`src/rtl/pump_driver.sv`:
```
// pump_driver: hot/cold pump sequencer with minimum on/off dwell and a
// continuous-on limit, all counted in prescaler ticks.
//
// Optional feature macro: PUMP_DRYRUN_EN
//   defined   -> waterlvl_sensor == 2'b00 in any state forces FAULT
//                (left only by rst)
//   undefined -> waterlvl_sensor is ignored and fault is constant 0
//
// Ports:
//   clk                system clock, rising edge
//   rst                synchronous active-high reset
//   pump_control_hot   hot-pump request
//   pump_control_cold  cold-pump request
//   waterlvl_sensor    water level, 2'b00 = dry
//   hot_pump_en        hot pump drive (HOT_ON only)
//   cold_pump_en       cold pump drive (COLD_ON only)
//   pump_busy          HOT_ON, COLD_ON or HOLD_OFF
//   fault              FAULT state
//   timeout_pulse      one cycle at the start of a timeout-forced HOLD_OFF
//   cmd_conflict       registered: both requests were high last cycle
//
// state    | meaning
// IDLE     | pumps off, waiting for a qualified request
// HOT_ON   | hot pump driven
// COLD_ON  | cold pump driven
// HOLD_OFF | forced-off dwell after any on period
// FAULT    | dry-run detected, pumps off until rst
module pump_driver #(
  parameter int unsigned CLK_DIV       = 50000000,
  parameter int unsigned MIN_ON_TICKS  = 10,
  parameter int unsigned MIN_OFF_TICKS = 5,
  parameter int unsigned MAX_ON_TICKS  = 600
) (
  input  logic       clk,
  input  logic       rst,
  input  logic       pump_control_hot,
  input  logic       pump_control_cold,
  input  logic [1:0] waterlvl_sensor,
  output logic       hot_pump_en,
  output logic       cold_pump_en,
  output logic       pump_busy,
  output logic       fault,
  output logic       timeout_pulse,
  output logic       cmd_conflict
);

  localparam logic [31:0] DIV_LAST = 32'(CLK_DIV - 1);
  localparam logic [15:0] MIN_ON   = 16'(MIN_ON_TICKS);
  localparam logic [15:0] MIN_OFF  = 16'(MIN_OFF_TICKS);
  localparam logic [15:0] MAX_ON   = 16'(MAX_ON_TICKS);

  typedef enum logic [2:0] {
    IDLE     = 3'd0,
    HOT_ON   = 3'd1,
    COLD_ON  = 3'd2,
    HOLD_OFF = 3'd3,
    FAULT    = 3'd4
  } state_t;

  state_t      state, state_next;
  logic [31:0] presc;
  logic [15:0] dwell;
  logic        tick;
  logic        req_hot, req_cold;
  logic        dry;
  logic        timeout_hit;

  assign tick     = (presc == DIV_LAST);
  assign req_hot  = pump_control_hot & ~pump_control_cold;
  assign req_cold = pump_control_cold & ~pump_control_hot;

`ifdef PUMP_DRYRUN_EN
  assign dry = (waterlvl_sensor == 2'b00);
`else
  logic unused_waterlvl;
  assign unused_waterlvl = ^waterlvl_sensor;
  assign dry = 1'b0;
`endif

  always_ff @(posedge clk) begin
    if (rst) begin
      state         <= IDLE;
      presc         <= '0;
      dwell         <= '0;
      timeout_pulse <= 1'b0;
      cmd_conflict  <= 1'b0;
    end else begin
      state         <= state_next;
      presc         <= tick ? '0 : presc + 32'd1;
      // dwell restarts on every state change and saturates at all-ones
      if (state_next != state)
        dwell <= '0;
      else if (tick && dwell != 16'hFFFF)
        dwell <= dwell + 16'd1;
      timeout_pulse <= timeout_hit;
      cmd_conflict  <= pump_control_hot & pump_control_cold;
    end
  end

  always_comb begin
    state_next   = state;
    timeout_hit  = 1'b0;
    hot_pump_en  = 1'b0;
    cold_pump_en = 1'b0;
    pump_busy    = 1'b0;
    fault        = 1'b0;
    case (state)
      IDLE: begin
        if (dry)           state_next = FAULT;
        else if (req_hot)  state_next = HOT_ON;
        else if (req_cold) state_next = COLD_ON;
      end
      HOT_ON: begin
        hot_pump_en = 1'b1;
        pump_busy   = 1'b1;
        if (dry) state_next = FAULT;
        else if (dwell >= MAX_ON) begin
          state_next  = HOLD_OFF;
          timeout_hit = 1'b1;
        end else if (dwell >= MIN_ON && !req_hot) state_next = HOLD_OFF;
      end
      COLD_ON: begin
        cold_pump_en = 1'b1;
        pump_busy    = 1'b1;
        if (dry) state_next = FAULT;
        else if (dwell >= MAX_ON) begin
          state_next  = HOLD_OFF;
          timeout_hit = 1'b1;
        end else if (dwell >= MIN_ON && !req_cold) state_next = HOLD_OFF;
      end
      HOLD_OFF: begin
        pump_busy = 1'b1;
        if (dry)                   state_next = FAULT;
        else if (dwell >= MIN_OFF) state_next = IDLE;
      end
      FAULT: begin
        fault = 1'b1;
      end
      default: state_next = IDLE;
    endcase
  end

endmodule

```
`config.mk`:
```
export PLATFORM = asap7
export DESIGN_NAME = pump_driver
export DESIGN_NICKNAME = d
export VERILOG_FILES = /design/src/rtl/pump_driver.sv
export SDC_FILE = /design/constraint.sdc
export NUM_CORES = 1
export LEC_CHECK = 0
export BUFFER_PORTS_ARGS = -buffer_cell BUFx2_ASAP7_75t_R
export CAP_MARGIN = 10
export CORE_ASPECT_RATIO = 1.2
export CORE_MARGIN = 1
export CORE_UTILIZATION = 65
export CORNER = WC
export DETAILED_ROUTE_END_ITERATION = 6
export PLACE_DENSITY = 0.85
export SLEW_MARGIN = 25
export SYNTH_ARGS = -nofsm -noshare
export SYNTH_HDL_FRONTEND = slang
export SYNTH_SLANG_ARGS = --single-unit
```
`constraint.sdc`:
```
# times in ps, capacitances in fF
create_clock -name clk -period 1830 [get_ports clk]
set_clock_uncertainty 15 [all_clocks]
set_input_delay 549 -clock clk [delete_from_list [all_inputs] [get_ports clk]]
set_output_delay 549 -clock clk [all_outputs]
set_load 0.5 [all_outputs]
```
Word-level counts from Yosys, hierarchy flattened
Index checks and enable logic that the tools add are counted.
W data, S select, Z words.
{"block": "op_classes", "bitwise_logic": 6, "order_cmp": 3, "addsub": 2, "n_eq_ne": 7, "n_mux": 13, "n_reduce_logical": 11}
{"op": "$add A32 B1 Y32 const B", "count": 1}
{"op": "$eq A32 B26 Y1 const B", "count": 1}
{"op": "$mux W3", "count": 7}
{"op": "$add A16 B1 Y16 const B", "count": 1}
{"op": "$ge A16 B10 Y1 const B", "count": 1}
{"op": "$ge A16 B3 Y1 const B", "count": 1}
{"op": "$ge A16 B4 Y1 const B", "count": 1}
{"op": "$ne A16 B16 Y1 const B", "count": 1}
{"op": "$pmux W3 S5", "count": 1}
{"op": "$reduce_or A2 Y1", "count": 4}
{"op": "$eq A3 B2 Y1 const B", "count": 2}
{"op": "$mux W1", "count": 5}
{"op": "$and A1 B1 Y1", "count": 3}
{"op": "$eq A3 B1 Y1 const B", "count": 1}
{"op": "$eq A3 B3 Y1 const B", "count": 1}
{"op": "$logic_and A1 B1 Y1", "count": 3}
{"op": "$logic_not A3 Y1", "count": 1}
{"op": "$ne A3 B3 Y1", "count": 1}
{"op": "$not A1 Y1", "count": 3}
{"op": "$reduce_or A3 Y1", "count": 1}
{"op": "$logic_not A1 Y1", "count": 2}
{"block": "word_totals", "regBits": 53, "wordCells": 47, "output_inout_bits": 6, "in_bits": 6}

Logic depth before layout (Yosys ltp)
Gate-level depths: netlist (run 1).
{"block": "logic_depth", "depth_word": 9, "ltp_mapped": 9, "mapped_depth_nobuf": 6}

Worst setup path after synthesis (run 1)
No wires, ideal clock.
{"block": "synth_path", "kind": "input to register", "startpoint": "input port pump_control_cold", "endpoint": "register dwell[0]", "required_time_ps": 1785.0, "cell_stages": 7, "setup_slack_ps": 975.4, "arrival_ps": 809.5, "n_path_buf": 1, "cell_sequence": "INVx1 NAND2x1 AO21x1 AND5x1 OR2x2 BUFx2 AND4x1"}
{"block": "synth_via", "elab_chain_cells": 9, "elab_cells_between_ends": 16, "cone_classes": "eq/ne (1); mux (7); bitwise (3); reduce/logical (5)"}
{"item": "start: declaration", "line_no": "37", "source": "input logic pump_control_cold,"}
{"item": "$not A1 Y1", "line_no": "69", "source": "assign req_hot = pump_control_hot & ~pump_control_cold;"}
{"item": "$and A1 B1 Y1", "line_no": "69"}
{"item": "$logic_not A1 Y1", "line_no": "120", "source": "end else if (dwell >= MIN_ON && !req_hot) state_next = HOLD_OFF;"}
{"item": "$logic_and A1 B1 Y1", "line_no": "120"}
{"item": "$mux W3", "line_no": "120"}
{"item": "$mux W3", "line_no": "117", "source": "else if (dwell >= MAX_ON) begin"}
{"item": "$pmux W3 S5 (*)", "line_no": "107", "source": "case (state)"}
{"item": "$ne A3 B3 Y1 (*)", "line_no": "91", "source": "if (state_next != state)"}
{"item": "$reduce_or A2 Y1 (no source line) (*)"}
{"item": "end signal: assignment", "line_no": "94", "source": "dwell <= dwell + 16'd1;"}
{"item": "end: declaration", "line_no": "62", "source": "logic [15:0] dwell;"}
Mark *: on every way between the ends. The rest lies on a longest branch, timed or not.
A chain may end at the register's enable or synchronous reset.

Worst setup path after layout (run 1)
{"block": "layout_path", "startpoint": "register state[0]", "endpoint": "output port cold_pump_en"}
{"block": "layout_via", "elab_chain_cells": 2}
{"item": "start: declaration", "line_no": "60", "source": "state_t state, state_next;"}
{"item": "start signal: assignment", "line_no": "88", "source": "state <= state_next;"}
{"item": "$eq A3 B2 Y1", "line_no": "107"}
{"item": "$mux W1", "line_no": "107"}
{"item": "end: declaration", "line_no": "40", "source": "output logic cold_pump_en,"}
Every way passes these cells.

==> results.json, run 1 <==
{
  "clock_latency_ps": 90,
  "synth_nets": 318,
  "clk_pin_slew_ps": 78,
  "wirelength_m2_um": 231,
  "tritoncts": "done",
  "drtAntennaViolNets": 0,
  "io_buffers": 9,
  "pre_cts_ws_ps": 941,
  "hp-start": "presc[4]",
  "dr_wl_m3_um": 355,
  "setup_slack_ps": 908,
  "clockBufferDepth": 2,
  "final_common_cell": "DFFHQNx1",
  "dieArea_um2": 97.6,
  "crit_fanout": 7,
  "cts.sinks": 53,
  "timing.hold.ws_ps": 80.0,
  "min_period_ps": 922,
  "drtIter0Drc": 49,
  "area_growth_pct": 6.33,
  "clock.fmax_ghz": 1.08,
  "r2r_start": "presc[0]",
  "holdPathEnd": "presc[4]",
  "slew_headroom_pct": 50.6,
  "drive_gt1_share_pct": 21.6,
  "remaining_drc_errors": 0,
  "m4_length_um": 32,
  "cap_violations": 0,
  "vias": 2755,
  "r2r_slack_ps": 1141,
  "holdBufCountCts": 0,
  "start_util_pct": 67.5,
  "io_pins": 12,
  "power.density_nw_per_um2": 1160,
  "num_rows": 31,
  "layout_common_cells": "DFFHQNx1 (53), AND3x1 (39), NAND2x1 (28), OR3x1 (25), INVx1 (21)",
  "m2_usage_pct": 16.4,
  "nets": 320,
  "syn_area_um2": 40.3,
  "status": "finished, final reports clean",
  "m3_usage_pct": 19.2,
  "worstPathRequired_ps": 1266,
  "wl_per_cell_um": 1.67,
  "crit_type": "reg -> out",
  "total_leakage_power_nw": 528,
  "place_hpwl_um": 447,
  "grt_pass1_vias": 2597,
  "grt_pass1_wl_um": 1070,
  "grt_max_degree": 31,
  "die_x_um": 9.19,
  "routed_wl_um": 628,
  "setup_tns_ps": 0,
  "use_m4_pct": 1.65,
  "r2r_end": "presc[31]",
  "yosysSeqAreaShare_pct": 38.4,
  "grt_use_total_pct": 8.18,
  "peakVddDrop_v": 0.000346,
  "clock-root-buffer": "BUFx2",
  "end_kind": "output pin",
  "synth.avg_cell_area_um2": 0.129,
  "grt-ovfl-total": 0,
  "min_path_type": "reg -> reg",
  "cts_setup_buffers": 0,
  "via_per_inst": 7.31,
  "synth-seq-cells": 53,
  "hold_viol_final": 0,
  "critical_path_arrival_ps": 358,
  "yosys_warnings": 1,
  "tightest_slew_ps": 158,
  "post-route-period-util_pct": 50.4,
  "post_cts_resized": 0,
  "insertedDiodeCount": 0,
  "cts_max_level": 2,
  "routabilityCongestion": 0.573,
  "postSynthCellCount": 312,
  "critPathLaunchType": "flip-flop",
  "min_path_cells": 2,
  "synthDistinctLibCells": 29,
  "rsz0062_at_grt": "false",
  "rr_worst_depth": 6,
  "cts_buffers": 5,
  "dieHeight_um": 10.6,
  "maxSlewViolCount": 0,
  "setup_viol": 0,
  "drtPass1Iterations": 3,
  "core_area_um2": 59.7,
  "grt.busiest_layer": "M3"
}
report_power, final:
| group | total, W | internal, W | switching, W |
|---|---|---|---|
| clock | 0.0000186 | 0.0000101 | 0.00000842 |
| combinational | 0.00000355 | 0.00000133 | 0.00000185 |
| sequential | 0.0000276 | 0.0000271 | 0.000000320 |
| total | 0.0000497 | 0.0000386 | 0.0000106 |
synth_stat cells, drive strengths merged:
cell type | n | area, um2
OA21 | 1 | 0.102
NAND2 | 28 | 2.45
OR4 | 15 | 1.53
DFFHQN | 53 | 15.5
INV | 21 | 0.919
AOI22 | 1 | 0.146
AND4 | 16 | 1.63
OR5 | 10 | 1.17
AOI21 | 2 | 0.233
AO31 | 1 | 0.233
XNOR2 | 3 | 0.481
AND3 | 40 | 3.51
OAI21 | 7 | 0.816
AND5 | 6 | 0.700
AO221 | 1 | 0.146
BUF | 14 | 1.12
AO21 | 8 | 0.700
AOI211 | 1 | 0.175
OA211 | 6 | 0.700
XOR2 | 10 | 1.60
OR3 | 25 | 2.19
OR2 | 13 | 1.14
NAND3 | 4 | 0.642
AND2 | 16 | 1.40
NOR3 | 3 | 0.481
NOR2 | 7 | 0.612
worst max-delay path, stage by stage, from the launching register on:
cell and delay (ps):
DFFHQNx1 130, NAND2x1 50, OR2x2 47, INVx1 14, BUFx2 28
per-stage QoR:
step | std cells | power [W] | cell area, um2 | util, %
final | 377 | 0.0000497 | 42.8 | 71.8
after global routing | 377 | 0.0000508 | 42.8 | 71.8
after CTS | 377 | 0.0000497 | 42.8 | 71.8
after detailed placement | 369 | 0.0000323 | 41.6 | 69.8
after global placement | 369 | 0.0000322 | 41.6 | 69.8
after floorplan | 312 | 0.0000318 | 40.3 | -
sequential cells by signal (all words and copies together), names as in the netlist:
| name | count |
|---|---|
| state | 3 |
| dwell | 16 |
| timeout_pulse | 1 |
| presc | 32 |
| cmd_conflict | 1 |
cells by family after synthesis:
kind of cell | count (synthesis) | share of synthesized area, %
simple gates | 183 | 43.3
flops | 53 | 38.4
buf+inv | 35 | 5.07
compound gates | 28 | 8.07
xor+xnor | 13 | 5.18
area by class of cell:
| type | count | area (um2) |
|---|---|---|
| Tap cell | 62 | 1.81 |
| Multi-Input combinational cell | 224 | 22.8 |
| Timing Repair Buffer | 9 | 0.656 |
| Fill cell | 313 | 16.8 |
| Inverter | 21 | 0.919 |
| Sequential cell | 53 | 15.5 |
| Clock buffer | 8 | 1.21 |
worst max path at each step:
stage | startpoint | to
after floorplan | pump_control_cold | dwell[0]
after global placement | pump_control_hot | dwell[0]
after detailed placement | pump_control_hot | dwell[0]
after CTS | state[0] | cold_pump_en
after global routing | state[0] | cold_pump_en
final | state[0] | cold_pump_en
per-layer routing:
metal / share of wire (%) / vias up
M5: 1.4 / 0
M7: 0 / -
M4: 5.1 / 11
M3: 57 / 120
M6: 0 / 0
M2: 37 / 1499
M1: - / 1125
Note: power is estimated with default switching activity, not from simulation.
==> run 2, diff against run 1 <==
- CORE_UTILIZATION: 65 -> 55
- PLACE_DENSITY: 0.85 -> 0.77
- clock period: 1830 -> 790 ps (I/O delays scaled with it)
==> run 2 against run 1 <==
Global-route usage down 1.1 points. Hold slack better by 1.0 ps. Clock power up 48%. Critical path depth up 2. Sequential cell count unchanged. Setup slack worse by 800 ps. Die area up 14%. Routed wire length up 1.4%. Via count down 3.0%. Sequential share of layout area up 0.35 points. Critical path type is now reg -> reg.
==> results.json, run 2 (synthesis results as in run 1) <==
{
  "clk_pin_slew_ps": 64,
  "final_common_cell": "DFFHQNx1",
  "worstPathRequired_ps": 843,
  "rr_worst_depth": 6,
  "core_area_um2": 71.4,
  "crit_type": "reg -> reg",
  "clock-root-buffer": "BUFx2",
  "setup_tns_ps": 0,
  "maxSlewViolCount": 0,
  "post-route-period-util_pct": 86.4,
  "cts.sinks": 53,
  "routabilityCongestion": 0.568,
  "pre_cts_ws_ps": 116,
  "r2r_slack_ps": 107,
  "remaining_drc_errors": 0,
  "holdBufCountCts": 0,
  "via_per_inst": 6.98,
  "critical_path_arrival_ps": 736,
  "cpPeakStageDelay_ps": 141,
  "r2r_start": "presc[0]",
  "drtAntennaViolNets": 0,
  "min_period_ps": 683,
  "dp.cells": 375,
  "rsz0062_at_grt": "false",
  "grt_max_degree": 31,
  "instances_no_fill": 383,
  "cp_slowest_cell": "OR5x1",
  "clockBufferDepth": 2,
  "critPathCapture": "presc[31]",
  "insertedDiodeCount": 0,
  "dieHeight_um": 11.4,
  "die_x_um": 9.81,
  "vias": 2673,
  "dieArea_um2": 112,
  "nets": 320,
  "drtPass1Iterations": 4,
  "crit_family": "simple AND/OR/NAND/NOR gates",
  "place_hpwl_um": 451,
  "power.density_nw_per_um2": 2330,
  "io_pins": 12,
  "end_kind": "flip-flop",
  "crit_buf_inv": 0,
  "start_util_pct": 56.4,
  "tightest_slew_ps": 160,
  "setup_viol": 0,
  "cts_max_level": 2,
  "critPathLaunchType": "flip-flop",
  "clock.fmax_ghz": 1.46,
  "slew_headroom_pct": 50.0,
  "drive_gt1_share_pct": 21.6,
  "tritoncts": "done",
  "status": "finished, final reports clean",
  "grt_pass1_vias": 2515,
  "crit_path_start": "presc[0]",
  "peakVddDrop_v": 0.000818,
  "fillers": 383,
  "top_register": "presc",
  "layout_common_cells": "DFFHQNx1 (53), AND3x1 (39), NAND2x1 (28), OR3x1 (25), INVx1 (21)",
  "clock_latency_ps": 88,
  "grt_use_total_pct": 7.11,
  "hold_viol_final": 0,
  "largest_reg_flops": 32,
  "cts_buffers": 5,
  "area_growth_pct": 5.32,
  "grt_pass1_wl_um": 1060,
  "crit_chain": "OR5x1, OR5x1, OR5x1, OR5x1, XOR2x2, AND2x2",
  "cts_setup_buffers": 0,
  "min_path_type": "reg -> reg",
  "wl_per_cell_um": 1.66,
  "setup_slack_ps": 107,
  "path_depth": 6,
  "reg_top3": "presc x32, dwell x16, state x3",
  "io_buffers": 9,
  "post_cts_resized": 0,
  "crit_fanout": 15,
  "total_leakage_power_nw": 513,
  "critPathMostFrequentCell": "OR5x1",
  "routed_wl_um": 637,
  "cap_violations": 0,
  "num_rows": 34,
  "drtIter0Drc": 88,
  "grt-ovfl-total": 0,
  "r2r_end": "presc[31]"
}
==> run 2: cell count changes in the layout (fill, tap and decap cells not counted), sizes merged <==
cell | before | now
INV | 21 | 22
BUF | 17 | 16
==> run 2: area by class of cell <==
cell class,count,area (um2),area share (%)
Clock buffer,7,0.554,1.31
Timing Repair Buffer,9,0.656,1.55
Multi-Input combinational cell,224,22.8,53.7
Inverter,21,0.919,2.16
Tap cell,68,1.98,4.67
Clock inverter,1,0.0729,0.172
Sequential cell,53,15.5,36.4
==> run 2: worst min-delay path by stage <==
stage                         from        to  slack [ps]  cells after the start
final                     presc[4]  presc[4]          81                      2
after global routing      presc[4]  presc[4]          85                      2
after CTS                 presc[4]  presc[4]          81                      2
after detailed placement  presc[4]  presc[4]          81                      2
after global placement    presc[4]  presc[4]          82                      2
after floorplan           presc[4]  presc[4]          78                      2
==> run 2: routing by layer <==
| metal | part of all wire (%) | vias up | wire, um | track usage, % |
|---|---|---|---|---|
| M7 | 0 | - | 0 | 0 |
| M6 | 0 | 0 | 0 | 0 |
| M5 | 1.6 | 0 | 10 | 1.71 |
| M4 | 3.8 | 12 | 24 | 1.58 |
| M3 | 54 | 76 | 344 | 16.7 |
| M2 | 41 | 1460 | 258 | 14.0 |
| M1 | - | 1125 | - | - |
==> run 2: stage by stage <==
step	hold slack, ps	utilization [%]	power [W]	instance area (um2)
finish	81.1	59.4	0.0000989	42.4
global route	85.4	59.4	0.000101	42.4
CTS	81.2	59.4	0.0000992	42.4
detailed placement	80.7	58.6	0.0000741	41.8
global placement	81.9	58.6	0.0000740	41.8
floorplan	77.9	-	0.0000729	40.3
==> run 2: tightest hold or removal path: cells and delay by family (launching register included) <==
| family | cells | cell delay [ps] |
|---|---|---|
| DFF | 1 | 90 |
| and+or+nand+nor | 2 | 39 |
==> run 2: where the power goes <==
part             total, W  switching (W)  internal [W]
clock           0.0000275      0.0000191    0.00000832
sequential      0.0000637    0.000000740     0.0000629
combinational  0.00000776     0.00000431    0.00000307
==> run 3, diff against run 2 <==
- CORE_UTILIZATION: 55 -> 57
- CTS_BUF_LIST: unset -> BUFx2_ASAP7_75t_R BUFx4_ASAP7_75t_R BUFx8_ASAP7_75t_R
- PLACE_DENSITY: 0.77 -> 0.79
==> run 3 against run 2 <==
Setup slack worse by 3.2 ps. Cell count is 0.52% lower. Critical endpoint unchanged. Via count grew 0.94%. Clock-buffer cell count fell by 2. Routed wire length is 4.4% lower. Critical path depth did not move. Sequential cell count did not move. Die area is 2.8% lower. Clock power decreased by 5%. Largest cell class unchanged.
==> results.json, run 3 (synthesis results as in run 1) <==
{
  "status": "finished, final reports clean",
  "rsz0062_at_grt": "false",
  "io_buffers": 9,
  "post-route-period-util_pct": 86.8,
  "cts_buffers": 5,
  "nets": 320,
  "clk_pin_slew_ps": 71,
  "grt_pass1_vias": 2495,
  "clock_latency_ps": 88,
  "rr_worst_depth": 6,
  "drtAntennaViolNets": 0,
  "grt-ovfl-total": 0,
  "slew_headroom_pct": 50.3,
  "r2r_slack_ps": 104,
  "crit_type": "reg -> reg",
  "hold_viol_final": 0,
  "r2r_end": "presc[31]",
  "start_util_pct": 59.4,
  "maxSlewViolCount": 0,
  "cp_slowest_cell": "OR5x1",
  "drtIter0Drc": 53,
  "drtPass1Iterations": 4,
  "end_kind": "flip-flop",
  "largest_reg_flops": 32,
  "io_pins": 12,
  "clock-root-buffer": "BUFx2",
  "setup_tns_ps": 0,
  "dieHeight_um": 11.2,
  "timing.hold.ws_ps": 81.0,
  "drive_gt1_share_pct": 21.6,
  "cts_setup_buffers": 0,
  "post_cts_resized": 0,
  "crit_family": "simple AND/OR/NAND/NOR gates",
  "total_leakage_power_nw": 512,
  "die_x_um": 9.67,
  "tightest_slew_ps": 159,
  "critical_path_arrival_ps": 739,
  "grt_use_total_pct": 7.09,
  "clockBufferDepth": 2,
  "worstPathRequired_ps": 843,
  "cpPeakStageDelay_ps": 139,
  "cts.sinks": 53,
  "remaining_drc_errors": 0,
  "holdBufCountCts": 0,
  "min_period_ps": 686,
  "placed_area_um2": 41.7,
  "cap_violations": 0,
  "layout_common_cells": "DFFHQNx1 (53), AND3x1 (39), NAND2x1 (28), OR3x1 (25), INVx1 (21)",
  "clock.fmax_ghz": 1.46,
  "wl_per_cell_um": 1.60,
  "routabilityCongestion": 0.584,
  "critPathLaunchType": "flip-flop",
  "grt_max_degree": 31,
  "critPathCapture": "presc[31]",
  "num_rows": 33,
  "setup_viol": 0,
  "vias": 2698,
  "crit_fanout": 15,
  "insertedDiodeCount": 0,
  "crit_path_start": "presc[0]",
  "area_growth_pct": 5.03,
  "power.density_nw_per_um2": 2300,
  "reg_top3": "presc x32, dwell x16, state x3",
  "via_per_inst": 7.08,
  "path_depth": 6,
  "r2r_start": "presc[0]",
  "stdcell_area_um2": 42.3,
  "crit_buf_inv": 0,
  "dieArea_um2": 108,
  "min_path_type": "reg -> reg",
  "tritoncts": "done",
  "crit_chain": "OR5x1, OR5x1, OR5x1, OR5x1, XOR2x2, AND2x2",
  "final_common_cell": "DFFHQNx1",
  "critPathMostFrequentCell": "OR5x1",
  "core_area_um2": 67.8,
  "cts_max_level": 2,
  "grt_pass1_wl_um": 1020,
  "peakVddDrop_v": 0.000738,
  "place_hpwl_um": 434,
  "top_register": "presc",
  "routed_wl_um": 609
}
[run 3: changes by cell type in the layout (fill, tap and decap cells not counted), sizes merged]
cell	previous run	this run
INV	22	24
BUF	16	14
[run 3: metal layers]
layer,part of all wire [%],track usage [%],vias to the layer above,wire length [um]
M7,0,0,-,0
M5,1.6,1.57,0,10
M4,4.1,1.44,13,25
M2,41,15.0,1483,248
M3,53,16.0,77,324
M1,-,-,1125,-
M6,0,0,0,0
[run 3: worst min-delay path by stage]
stage / cells past startpoint / from / end
final: 2 / presc[4] / presc[4]
after global routing: 2 / presc[4] / presc[4]
after CTS: 2 / presc[4] / presc[4]
after detailed placement: 2 / presc[4] / presc[4]
after global placement: 2 / presc[4] / presc[4]
after floorplan: 2 / presc[4] / presc[4]
[run 3: area by class of cell]
cell class,instances,area [um2]
Fill cell,358,25.5
Multi-Input combinational cell,224,22.8
Sequential cell,53,15.5
Tap cell,66,1.92
Inverter,21,0.919
Timing Repair Buffer,9,0.656
Clock buffer,5,0.365
Clock inverter,3,0.204
[run 3: metrics by stage]
stage	setup WS [ps]	util, %	power (W)	cells
5_1_grt	83.8	62.4	0.0000997	381
2_1_floorplan	167	-	0.0000729	312
4_1_cts	102	62.4	0.0000977	381
3_5_place_dp	114	61.5	0.0000740	373
6_report	104	62.4	0.0000975	381
3_3_place_gp	118	61.5	0.0000740	373
[run 3: power by group]
group | internal [W] | switching, W
clock | 0.00000629 | 0.0000197
sequential | 0.0000629 | 0.000000739
combinational | 0.00000307 | 0.00000431
total | 0.0000722 | 0.0000247
[run 3: tightest hold or removal path, delay by kind of cell, from the launching register on]
| family | cells | cell delay [ps] |
|---|---|---|
| flops | 1 | 91 |
| simple gates | 2 | 39 |
